### config.mk
export PLATFORM = asap7
export DESIGN_NAME = addsub_arbiter
export DESIGN_NICKNAME = d
export VERILOG_FILES = /design/src/rtl/addsub_arbiter_pkg.sv /design/src/rtl/addsub_arbiter_addsub.sv /design/src/rtl/addsub_arbiter.sv
export SDC_FILE = /design/constraint.sdc
export NUM_CORES = 1
export LEC_CHECK = 0
export BUFFER_PORTS_ARGS = -buffer_cell BUFx4_ASAP7_75t_R
export CORE_ASPECT_RATIO = 1.4
export CORE_UTILIZATION = 50
export CORNER = BC
export CTS_CLUSTER_DIAMETER = 10
export DETAILED_ROUTE_END_ITERATION = 8
export GPL_TIMING_DRIVEN = 1
export MAX_ROUTING_LAYER = M5
export PLACE_DENSITY = 0.88
export SLEW_MARGIN = 10
export SYNTH_ARGS = -nofsm -noshare
export SYNTH_HDL_FRONTEND = slang
export SYNTH_SLANG_ARGS = --single-unit
### constraint.sdc
# times in ps, capacitances in fF
create_clock -name clk_i -period 210 [get_ports clk_i]
set_input_delay 31.5 -clock clk_i [delete_from_list [all_inputs] [get_ports clk_i]]
set_output_delay 31.5 -clock clk_i [all_outputs]
set_load 1 [all_outputs]
### src/rtl/addsub_arbiter_pkg.sv
// Shared types and constants for the two-requester add/subtract arbiter.
package addsub_arbiter_pkg;

    localparam int NUM_REQ = 2;

    typedef enum logic [1:0] {
        IDLE = 2'd0,
        EXEC = 2'd1,
        RESP = 2'd2
    } state_t;

endpackage

### src/rtl/addsub_arbiter_addsub.sv
// Ripple-free N-bit adder/subtractor: sub_i=1 computes a-b as a + ~b + 1,
// so cout_o=1 on subtract means no borrow.
module adder_subtractor #(
    parameter int N = 4
) (
    input  logic [N-1:0] a_i,
    input  logic [N-1:0] b_i,
    input  logic         sub_i,
    output logic [N-1:0] sum_o,
    output logic         cout_o
);

    logic [N-1:0] b_eff_s;
    logic [N:0]   total_s;

    // Conditional inversion of b with the carry-in supplying the +1 of two's complement.
    always_comb begin
        b_eff_s = b_i ^ {N{sub_i}};
        total_s = {1'b0, a_i} + {1'b0, b_eff_s} + {{N{1'b0}}, sub_i};
    end

    assign sum_o  = total_s[N-1:0];
    assign cout_o = total_s[N];

endmodule

### src/rtl/addsub_arbiter.sv
// Round-robin front end sharing one adder_subtractor between two requesters,
// with IDLE -> EXEC -> RESP sequencing and a held, registered response.
module addsub_arbiter
    import addsub_arbiter_pkg::*;
#(
    parameter int N = 4
) (
    input  logic               clk_i,
    input  logic               rst_i,
    input  logic [NUM_REQ-1:0] req_valid_i,
    output logic [NUM_REQ-1:0] req_ready_o,
    input  logic [N-1:0]       req_a0_i,
    input  logic [N-1:0]       req_b0_i,
    input  logic [N-1:0]       req_a1_i,
    input  logic [N-1:0]       req_b1_i,
    input  logic [NUM_REQ-1:0] req_sub_i,
    output logic [NUM_REQ-1:0] rsp_valid_o,
    input  logic [NUM_REQ-1:0] rsp_ready_i,
    output logic [N-1:0]       rsp_sum_o,
    output logic               rsp_cout_o,
    output logic               rsp_ovf_o,
    output logic               busy_o
);

    typedef struct packed {
        logic [N-1:0] sum;
        logic         cout;
        logic         ovf;
    } rsp_t;

    // Both valid: the priority holder wins; otherwise the lone valid requester.
    function automatic logic rr_pick(input logic [NUM_REQ-1:0] valid, input logic prio);
        logic pick;
        if (valid == 2'b11) begin
            pick = prio;
        end else if (valid[1]) begin
            pick = 1'b1;
        end else begin
            pick = 1'b0;
        end
        return pick;
    endfunction

    state_t             state_q, state_d;
    logic               prio_q, prio_d;
    logic               grant_q, grant_d;
    logic [N-1:0]       a_q, a_d;
    logic [N-1:0]       b_q, b_d;
    logic               sub_q, sub_d;
    rsp_t               rsp_q, rsp_d;
    logic [NUM_REQ-1:0] rsp_valid_q, rsp_valid_d;
    logic               busy_q, busy_d;

    logic [NUM_REQ-1:0] req_ready_s;
    logic               pick_s;
    logic [N-1:0]       b_eff_s;
    logic [N-1:0]       sum_s;
    logic               cout_s;

    adder_subtractor #(
        .N(N)
    ) u_addsub (
        .a_i    (a_q),
        .b_i    (b_q),
        .sub_i  (sub_q),
        .sum_o  (sum_s),
        .cout_o (cout_s)
    );

    // Next-state, operand capture and response generation.
    always_comb begin
        state_d     = state_q;
        prio_d      = prio_q;
        grant_d     = grant_q;
        a_d         = a_q;
        b_d         = b_q;
        sub_d       = sub_q;
        rsp_d       = rsp_q;
        rsp_valid_d = rsp_valid_q;
        req_ready_s = 2'b00;
        pick_s      = rr_pick(req_valid_i, prio_q);
        b_eff_s     = b_q ^ {N{sub_q}};

        case (state_q)
            IDLE: begin
                if (req_valid_i != 2'b00) begin
                    req_ready_s[pick_s] = 1'b1;
                    grant_d             = pick_s;
                    a_d                 = pick_s ? req_a1_i : req_a0_i;
                    b_d                 = pick_s ? req_b1_i : req_b0_i;
                    sub_d               = req_sub_i[pick_s];
                    state_d             = EXEC;
                end else begin
                    state_d = IDLE;
                end
            end
            EXEC: begin
                rsp_d.sum   = sum_s;
                rsp_d.cout  = cout_s;
                // Signed overflow: operands agree in sign but the result does not.
                rsp_d.ovf   = (a_q[N-1] == b_eff_s[N-1]) && (sum_s[N-1] != a_q[N-1]);
                rsp_valid_d = grant_q ? 2'b10 : 2'b01;
                state_d     = RESP;
            end
            RESP: begin
                if (rsp_ready_i[grant_q]) begin
                    rsp_valid_d = 2'b00;
                    prio_d      = ~grant_q;
                    state_d     = IDLE;
                end else begin
                    state_d = RESP;
                end
            end
            default: begin
                rsp_valid_d = 2'b00;
                state_d     = IDLE;
            end
        endcase

        busy_d = (state_d != IDLE);
    end

    // State and datapath registers with synchronous reset.
    always_ff @(posedge clk_i) begin
        if (rst_i) begin
            state_q     <= IDLE;
            prio_q      <= 1'b0;
            grant_q     <= 1'b0;
            a_q         <= {N{1'b0}};
            b_q         <= {N{1'b0}};
            sub_q       <= 1'b0;
            rsp_q       <= '0;
            rsp_valid_q <= 2'b00;
            busy_q      <= 1'b0;
        end else begin
            state_q     <= state_d;
            prio_q      <= prio_d;
            grant_q     <= grant_d;
            a_q         <= a_d;
            b_q         <= b_d;
            sub_q       <= sub_d;
            rsp_q       <= rsp_d;
            rsp_valid_q <= rsp_valid_d;
            busy_q      <= busy_d;
        end
    end

    // Accept is combinational, so it is masked while reset is applied.
    assign req_ready_o = rst_i ? 2'b00 : req_ready_s;
    assign rsp_valid_o = rsp_valid_q;
    assign rsp_sum_o   = rsp_q.sum;
    assign rsp_cout_o  = rsp_q.cout;
    assign rsp_ovf_o   = rsp_q.ovf;
    assign busy_o      = busy_q;

endmodule
==> flow_summary.yaml, run 1 <==
sta:
  fin_setup_tns_ps: 0
  rsz0062_at_grt: "false"
  post-route-period-util_pct: 95.5
  fin_crit_ps: 201
  setup_viol: 0
  max_freq_mhz: 4980
  fin_skew_ps: 2.59
  finalWorstSetupSlack_ps: 9.38
  holdWs_ps: 9.70
  hold_violations: 0
  drv_slew: 0
  tightest_slew_ps: 49.5
  relSlewSlack_pct: 84.5
layout:
  antenna_cells: 0
  n_fill_cell: 185
  final_common_cell: "BUFx4"
  final_cell_mix: "34 x BUFx4, 20 x DFFHQNx1, 18 x INVx1, 17 x AND2x2, 16 x AO21x1"
  syn_to_final_growth_pct: 27.8
  nets: 202
  fin_cells: 225
  drive_gt1_share_pct: 48.6
die:
  fp-row-count: 25
  coreArea_sq_um: 33.5
  start_util_pct: 52.7
  die_w_microns: 7.02
  design.die.area_sq_um: 63.4
  ios: 35
  die_y_microns: 9.03
placed_design:
  io_buffers: 34
  hpwl_microns: 261
  globalplace.congestion: 0.519
  pre_cts_ws_ps: 8.15
  dpl.cell_count: 222
yosys:
  synth-seq-area-share_pct: 36.3
  synthCells: 142
  synth.top_cell.area_share_pct: 36.3
  syn-cell-area_sq_um: 17.7
  avgSynthCellArea_sq_um: 0.124
  ys_ff_latch: 22
  yosysUniqueCellTypes: 24
  yosysTopAreaCell: "DFFHQNx1"
  async_flop_share_pct: 0
  synth_fp_nets: 167
  synthFlopType: "DFFHQNx1"
  synth_area_leaders: "DFFHQNx1 36%, AND2x2 8.4%, AO21x1 7.9%, OA211x2 7.3%, NAND2x1 5.9%"
  yosysWarningCount: 1
run:
  max_cap_violations: 0
power_and_ir_drop:
  power_leakage_nw: 14.2
  p_per_area_mw_per_mm2: 20100
  worst_ir_drop_vdd_mv: 8.69
  p_total_uw: 455
critical_path:
  start_kind: "flop"
  cp_data_arrival_time_ps: 169
  worst_path_most_repeated_cell: "AND2x2"
  path_max_fanout: 9
  reg2reg_slack_ps: 14
  crit_chain: "AND2x2 -> OAI21x1 -> NOR2x1 -> AND2x2 -> BUFx4"
  critical-path-max-stage-delay_ps: 57
  required_ps: 179
  crit_type: "flop to output pin"
  crit_path_end_kind: "output pin"
  cpMaxStageDelayCell: "DFFHQNx2"
global_route:
  grt_util_m3_pct: 14.3
  grtUsageTotal_pct: 8.14
  grt_pass1_wl_microns: 524
  grt_util_m2_pct: 11.8
  overflow: 0
  use_m4_pct: 1.84
  grt_max_degree: 21
  grt_busiest_layer: "M3"
  grt_pass1_vias: 1280
routing:
  drc: 0
  first_iter_violations: 54
  wl_m3_microns: 164
  via_count: 1264
  first_pass_iters: 3
  wl_microns: 300
  via_per_inst: 5.62
  wl_m2_microns: 103
  ant_nets: 0
  wl_per_cell_microns: 1.33
  wl_m4_microns: 16
cts:
  clock_path_buffers: 2
  h-tree-depth: 1
  cts_tree: "built"
  postCtsHoldBufs: 0
  clock_latency_ps: 34
  clkTransAtPathRegs_ps: 25
  clock-sinks: 22
  cts_setup_buffers: 0
  cts_root_buf: "BUFx2"
  cts_made_buffers: 3
hold_path:
  hp-class: "input port to flop"
run_status:
  status: "completed"
metrics by stage:
step / cell area (sq um) / utilization [%]
finish: 22.6 / 67.3
global route: 22.6 / 67.3
CTS: 22.5 / 67.2
detailed placement: 22.3 / 66.6
global placement: 22.3 / 66.6
floorplan: 17.7 / -
metal layers:
metal / vias to the layer above / part of all wire, %
M7: - / 0
M6: 0 / 0
M5: 0 / 5.0
M4: 20 / 5.3
M3: 56 / 55
M2: 650 / 34
M1: 538 / -
path summary, 6_finish.rpt:
kind,startpoint,cells after the start,end
worst min-delay path,rst_i,2,busy_o
worst min register to register,prio_q,1,prio_q
worst max register to register,sub_q,7,rsp_sum_o[2]
worst max-delay path,state_q[1],5,req_ready_o[0]
power by group:
group | internal, mW | total [mW] | switching [mW]
registers | 0.188 | 0.206 | 0.0174
logic | 0.113 | 0.185 | 0.0725
clock network | 0.0196 | 0.0639 | 0.0442
total | 0.320 | 0.455 | 0.134
kinds of logic (layout without fill, tap and decap cells):
kind of cell	after synthesis	after routing	synth area share (%)
simple gates	42	42	20.9
xor+xnor	8	8	7.27
fa+ha+maj	3	3	2.64
compound gates	42	42	25.4
flops	22	22	36.3
buf+inv	25	58	7.43
synthesized netlist by cell type (2+ instances only):
library cell and instances:
AND2x2 17, AND3x1 6, AO21x1 16, AO32x1 3, AOI21x1 5, BUFx2 6
DFFHQNx1 22, INVx1 18, MAJx2 2, NAND2x1 12, NOR2x1 4, OA211x2 11
OA21x2 3, XNOR2x2 5, XOR2x2 3
worst max-delay path: cells and delay by family (launching register included):
| kind | cells | cell delay (ps) |
|---|---|---|
| AND/OR/NAND/NOR | 3 | 51 |
| buffers and inverters | 1 | 18 |
| AO/OA/AOI/OAI | 1 | 8 |
| flip-flops | 1 | 57 |
cell type report:
cell class | count | area (sq um) | share of cell area (%)
Clock buffer | 3 | 0.219 | 0.969
Inverter | 18 | 0.787 | 3.49
Multi-Input combinational cell | 95 | 9.93 | 44.0
Sequential cell | 22 | 6.44 | 28.6
Tap cell | 50 | 1.46 | 6.46
Timing Repair Buffer | 37 | 3.73 | 16.5
state kept, by name, indices dropped and copies added (netlist names):
name	flops
sub_q	1
rsp_valid_o	2
a_q	4
b_q	4
prio_q	1
state_q	2
rsp_cout_o	1
rsp_sum_o	4
rsp_ovf_o	1
grant_q	1
busy_o	1
timing repair:
action                                  CTS  global route
endpoints found under the setup margin    0             1
hold endpoints to repair                  0             0
gates resized for setup                   0             2
No activity file was read; power rests on OpenSTA's default activity.
==> run 2: changes to the inputs <==
--- a/config.mk
+++ b/config.mk
@@ -5,15 +5,15 @@
 export SDC_FILE = /design/constraint.sdc
 export NUM_CORES = 1
 export LEC_CHECK = 0
-export BUFFER_PORTS_ARGS = -buffer_cell BUFx4_ASAP7_75t_R
 export CORE_ASPECT_RATIO = 1.4
 export CORE_UTILIZATION = 50
 export CORNER = BC
 export CTS_CLUSTER_DIAMETER = 10
 export DETAILED_ROUTE_END_ITERATION = 8
+export DONT_BUFFER_PORTS = 1
 export GPL_TIMING_DRIVEN = 1
 export MAX_ROUTING_LAYER = M5
-export PLACE_DENSITY = 0.88
+export PLACE_DENSITY = 0.79
 export SLEW_MARGIN = 10
 export SYNTH_ARGS = -nofsm -noshare
 export SYNTH_HDL_FRONTEND = slang
==> flow_summary.yaml, run 2 (synthesized netlist as in run 1, its figures left out) <==
cts:
  cts_made_buffers: 3
  cts_root_buf: "BUFx2"
  ctsResizeCount: 0
  clock-sinks: 22
  clock_path_buffers: 2
  clkTransAtPathRegs_ps: 26
  cts_tree: "built"
  h-tree-depth: 1
  clock_latency_ps: 35
layout:
  drive_gt1_share_pct: 36.1
  antenna_cells: 0
  final_cell_mix: "22 x DFFHQNx1, 18 x INVx1, 17 x AND2x2, 16 x AO21x1, 12 x NAND2x1"
  final_common_cell: "DFFHQNx1"
  utilization_pct: 57.7
  final_area_sq_um: 19.3
  nets: 170
  syn_to_final_growth_pct: 9.58
placed_design:
  pre_cts_ws_ps: 13.0
  io_buffers: 0
  placement.cell_area_sq_um: 18.9
  hpwl_microns: 228
  globalplace.congestion: 0.527
sta:
  rsz0062_at_grt: "false"
  fin_skew_ps: 3.10
  setup_viol: 0
  finalWorstSetupSlack_ps: 16.1
  post-route-period-util_pct: 92.3
  max_freq_mhz: 5160
  drv_slew: 0
  fin_crit_ps: 194
  tightest_slew_ps: 80.8
  fin_setup_tns_ps: 0
  hold_violations: 0
  relSlewSlack_pct: 74.8
hold_path:
  hold_depth: 2
  hold_end: "state_q[0]"
  worstHoldStart: "req_valid_i[1]"
  hp-class: "input port to flop"
die:
  die_w_microns: 7.02
  ios: 35
  fp-row-count: 25
  start_util_pct: 52.7
  die_y_microns: 9.03
  design.die.area_sq_um: 63.4
  coreArea_sq_um: 33.5
critical_path:
  required_ps: 179
  crit_path_end_kind: "output pin"
  r2r.worst_path.cells: 7
  reg2reg_from: "sub_q"
  start_kind: "flop"
  reg2reg_to: "rsp_sum_o[2]"
  cp_data_arrival_time_ps: 162
  reg2reg_slack_ps: 19
  path_max_fanout: 9
  crit_type: "flop to output pin"
routing:
  via_count: 1133
  wl_m3_microns: 137
  drc: 0
  first_pass_iters: 2
  ant_nets: 0
  wl_per_cell_microns: 1.45
  first_iter_violations: 21
  wl_m4_microns: 16
  wl_microns: 281
  wl_m2_microns: 102
  via_per_inst: 5.84
global_route:
  grt_max_degree: 20
  grtUsageTotal_pct: 7.34
  grt_pass1_vias: 1122
  grt_pass1_wl_microns: 462
  overflow: 0
power_and_ir_drop:
  p_total_uw: 438
  worst_ir_drop_vdd_mv: 5.63
  p_per_area_mw_per_mm2: 22600
  power_leakage_nw: 11.7
run_status:
  status: "completed"
run:
  max_cap_violations: 0
run 2: cell types whose count changed in the layout (fill, tap and decap cells not counted):
cell,before,now
DFFHQNx1,20,22
BUFx4,34,0
BUFx4f,0,1
BUFx3,3,4
BUFx2,3,4
DFFHQNx2,2,0
run 2: what timing repair did:
| action | 4_1_cts | 5_1_grt |
|---|---|---|
| setup buffers | 0 | 0 |
| hold buffers | 1 | 0 |
| hold endpoints to repair | 5 | 0 |
run 2: metrics by stage:
stage / hold WS, ps / instances
4_1_cts: 0.216 / 194
5_1_grt: 0.228 / 194
3_3_place_gp: 27.3 / 189
2_1_floorplan: 43.3 / 142
6_report: 0.351 / 194
3_5_place_dp: 27.5 / 189
run 2: how the worst max path moves through the flow:
| stage | start | endpoint | slack (ps) | cells past startpoint |
|---|---|---|---|---|
| finish | state_q[0] | req_ready_o[0] | 16 | 4 |
| global route | state_q[0] | req_ready_o[0] | 9 | 4 |
| CTS | state_q[0] | req_ready_o[0] | 16 | 4 |
| detailed placement | sub_q | rsp_sum_o[2] | 13 | 7 |
| global placement | sub_q | rsp_sum_o[2] | 17 | 7 |
| floorplan | sub_q | rsp_sum_o[2] | 8 | 7 |
run 2: cell type report:
| cell class | count | area (sq um) |
|---|---|---|
| inverter | 18 | 0.787 |
| sequential | 22 | 6.42 |
| tap | 50 | 1.46 |
| clock buffer | 4 | 0.335 |
| multi-input combinational | 95 | 9.93 |
| timing repair buffer | 5 | 0.423 |
| fill | 185 | 14.2 |
run 2: layer usage:
layer,share of wire [%],vias up,track usage [%]
M7,0,-,-
M6,0,0,-
M5,8.9,0,3.66
M4,5.7,20,1.31
M3,49,54,12.2
M2,36,584,10.3
M1,-,475,-
run 2: report_power, final:
group | internal, mW | switching [mW]
logic | 0.0865 | 0.0695
clock network | 0.0309 | 0.0479
registers | 0.188 | 0.0153
run 2: worst max-delay path, cell delays in order (launching register included):
cell and delay, ps:
DFFHQNx1 61, AND2x2 25, OAI21x1 12, NOR2x1 11, AND2x2 17
==> run 3: changes to the inputs <==
--- a/config.mk
+++ b/config.mk
@@ -5,6 +5,7 @@
 export SDC_FILE = /design/constraint.sdc
 export NUM_CORES = 1
 export LEC_CHECK = 0
+export ABC_AREA = 1
 export CORE_ASPECT_RATIO = 1.4
 export CORE_UTILIZATION = 50
 export CORNER = BC
==> flow_summary.yaml, run 3 <==
critical_path:
  reg2reg_slack_ps: 35
  r2r.worst_path.cells: 7
  cp-endpoint: "req_ready_o[0]"
  crit_chain: "NAND2x1 -> INVx1 -> OAI21x1 -> BUFx6f -> NOR2x2 -> AND2x2"
  cp_data_arrival_time_ps: 169
  path_max_fanout: 19
  reg2reg_from: "sub_q"
  critical-path-max-stage-delay_ps: 48
  crit_path_end_kind: "output pin"
  start_kind: "flop"
  required_ps: 179
  startpoint: "state_q[1]"
  cpMaxStageDelayCell: "DFFHQNx2"
  reg2reg_to: "rsp_cout_o"
  crit_type: "flop to output pin"
routing:
  first_pass_iters: 2
  wl_m4_microns: 20
  wl_m2_microns: 103
  wl_per_cell_microns: 1.39
  wl_microns: 294
  drc: 0
  first_iter_violations: 21
  via_count: 1186
  ant_nets: 0
  via_per_inst: 5.59
  wl_m3_microns: 147
die:
  ios: 35
  fp-row-count: 26
  design.die.area_sq_um: 66.3
  die_y_microns: 9.25
  coreArea_sq_um: 36.0
  start_util_pct: 52.1
  die_w_microns: 7.18
sta:
  holdWs_ps: 1.14
  finalWorstSetupSlack_ps: 9.51
  setup_viol: 0
  post-route-period-util_pct: 95.5
  relSlewSlack_pct: 80.3
  fin_setup_tns_ps: 0
  drv_slew: 0
  fin_skew_ps: 4.38
  hold_violations: 0
  fin_crit_ps: 200
  max_freq_mhz: 4990
  rsz0062_at_grt: "false"
  tightest_slew_ps: 62.9
layout:
  nets: 186
  final_cell_mix: "24 x INVx1, 21 x DFFHQNx1, 19 x AO21x1, 16 x NAND2x1, 14 x AND2x2"
  drive_gt1_share_pct: 30.0
  fin_cells: 212
  syn_to_final_growth_pct: 9.49
  final_common_cell: "INVx1"
  antenna_cells: 0
  n_fill_cell: 201
yosys:
  synth_common_cells: "24 x INVx1, 22 x DFFHQNx1, 20 x AO21x1, 16 x NAND2x1, 14 x AND2x2"
  synth-seq-area-share_pct: 34.2
  yosysUniqueCellTypes: 23
  async_flop_share_pct: 0
  synthCells: 157
  avgSynthCellArea_sq_um: 0.119
  synth_fp_nets: 182
  synth.top_cell.area_share_pct: 34.2
  yosysWarningCount: 1
  synth_area_leaders: "DFFHQNx1 34%, AO21x1 9.3%, NAND2x1 7.5%, AND2x2 6.5%, AOI21x1 6.2%"
  yosysTopAreaCell: "DFFHQNx1"
  synthFlopType: "DFFHQNx1"
  syn-cell-area_sq_um: 18.8
  ys_ff_latch: 22
  yosysMostFrequentCell: "INVx1"
power_and_ir_drop:
  power_leakage_nw: 12.2
  worst_ir_drop_vdd_mv: 7.14
  p_per_area_mw_per_mm2: 21400
  p_total_uw: 438
global_route:
  grt_pass1_wl_microns: 488
  grt_max_degree: 20
  grtUsageTotal_pct: 7.35
  overflow: 0
  grt_pass1_vias: 1211
cts:
  cts_tree: "built"
  cts_root_buf: "BUFx2"
  clock-sinks: 22
  clock_path_buffers: 2
  clock_latency_ps: 36
  h-tree-depth: 1
  clkTransAtPathRegs_ps: 31
  cts_made_buffers: 3
run_status:
  status: "completed"
placed_design:
  hpwl_microns: 248
  globalplace.congestion: 0.549
  io_buffers: 0
  pre_cts_ws_ps: 31.0
  dpl.cell_count: 205
run:
  max_cap_violations: 0
hold_path:
  hp-class: "input port to flop"
## run 3: worst min path at each step
stage	startpoint	end	cells past startpoint
2_1_floorplan	rsp_sum_o[1]	rsp_sum_o[1]	1
3_3_place_gp	rst_i	state_q[0]	1
3_5_place_dp	rst_i	state_q[0]	1
4_1_cts	rst_i	grant_q	2
5_1_grt	rst_i	grant_q	2
6_report	rst_i	grant_q	2
## run 3: metal layers
layer / share of wire [%] / global-route usage (%)
M3: 50 / 11.7
M4: 6.8 / 1.91
M7: 0 / -
M2: 35 / 10.9
M6: 0 / -
M5: 7.5 / 2.92
## run 3: where the power goes
group          leakage (nW)  switching [mW]  internal [mW]
sequential             3.59          0.0157          0.184
combinational          8.40          0.0896         0.0771
clock                 0.179          0.0502         0.0223
## run 3: worst max-delay path, delay by kind of cell (launching register included)
family	cells	cell delay, ps
DFF	1	48
and+or+nand+nor	3	40
buffers and inverters	2	34
AOI/OAI and AO/OA	1	10
## run 3: cell type report
type	instances	area, sq um	area share (%)
Clock buffer	3	0.219	1.07
Inverter	27	1.22	5.97
Sequential cell	22	6.43	31.3
Clock inverter	1	0.0729	0.355
Multi-Input combinational cell	102	10.6	51.6
Timing Repair Buffer	5	0.481	2.34
Tap cell	52	1.52	7.39
## run 3: logic make-up after synthesis
group | Yosys count | synth area share [%]
adder cells (fa/ha/maj) | 1 | 1.09
XOR/XNOR | 6 | 5.44
AO/OA/AOI/OAI | 49 | 27.1
AND/OR/NAND/NOR | 46 | 22.7
buffers and inverters | 33 | 9.41
flip-flops | 22 | 34.2
## run 3: metrics by stage
stage               util (%)  instance area [sq um]
floorplan                  -                   18.7
global placement        55.3                   19.9
detailed placement      55.3                   19.9
CTS                     56.6                   20.4
global route            57.0                   20.5
finish                  57.0                   20.5
## run 3: repair_timing
action / 4_1_cts / 5_1_grt
resized for setup: 2 / 3
hold buffers: 1 / 0
setup buffers: 1 / 1
pin swaps: 0 / 0
endpoints found under the hold margin: 7 / 0
endpoints found under the setup margin: 1 / 2
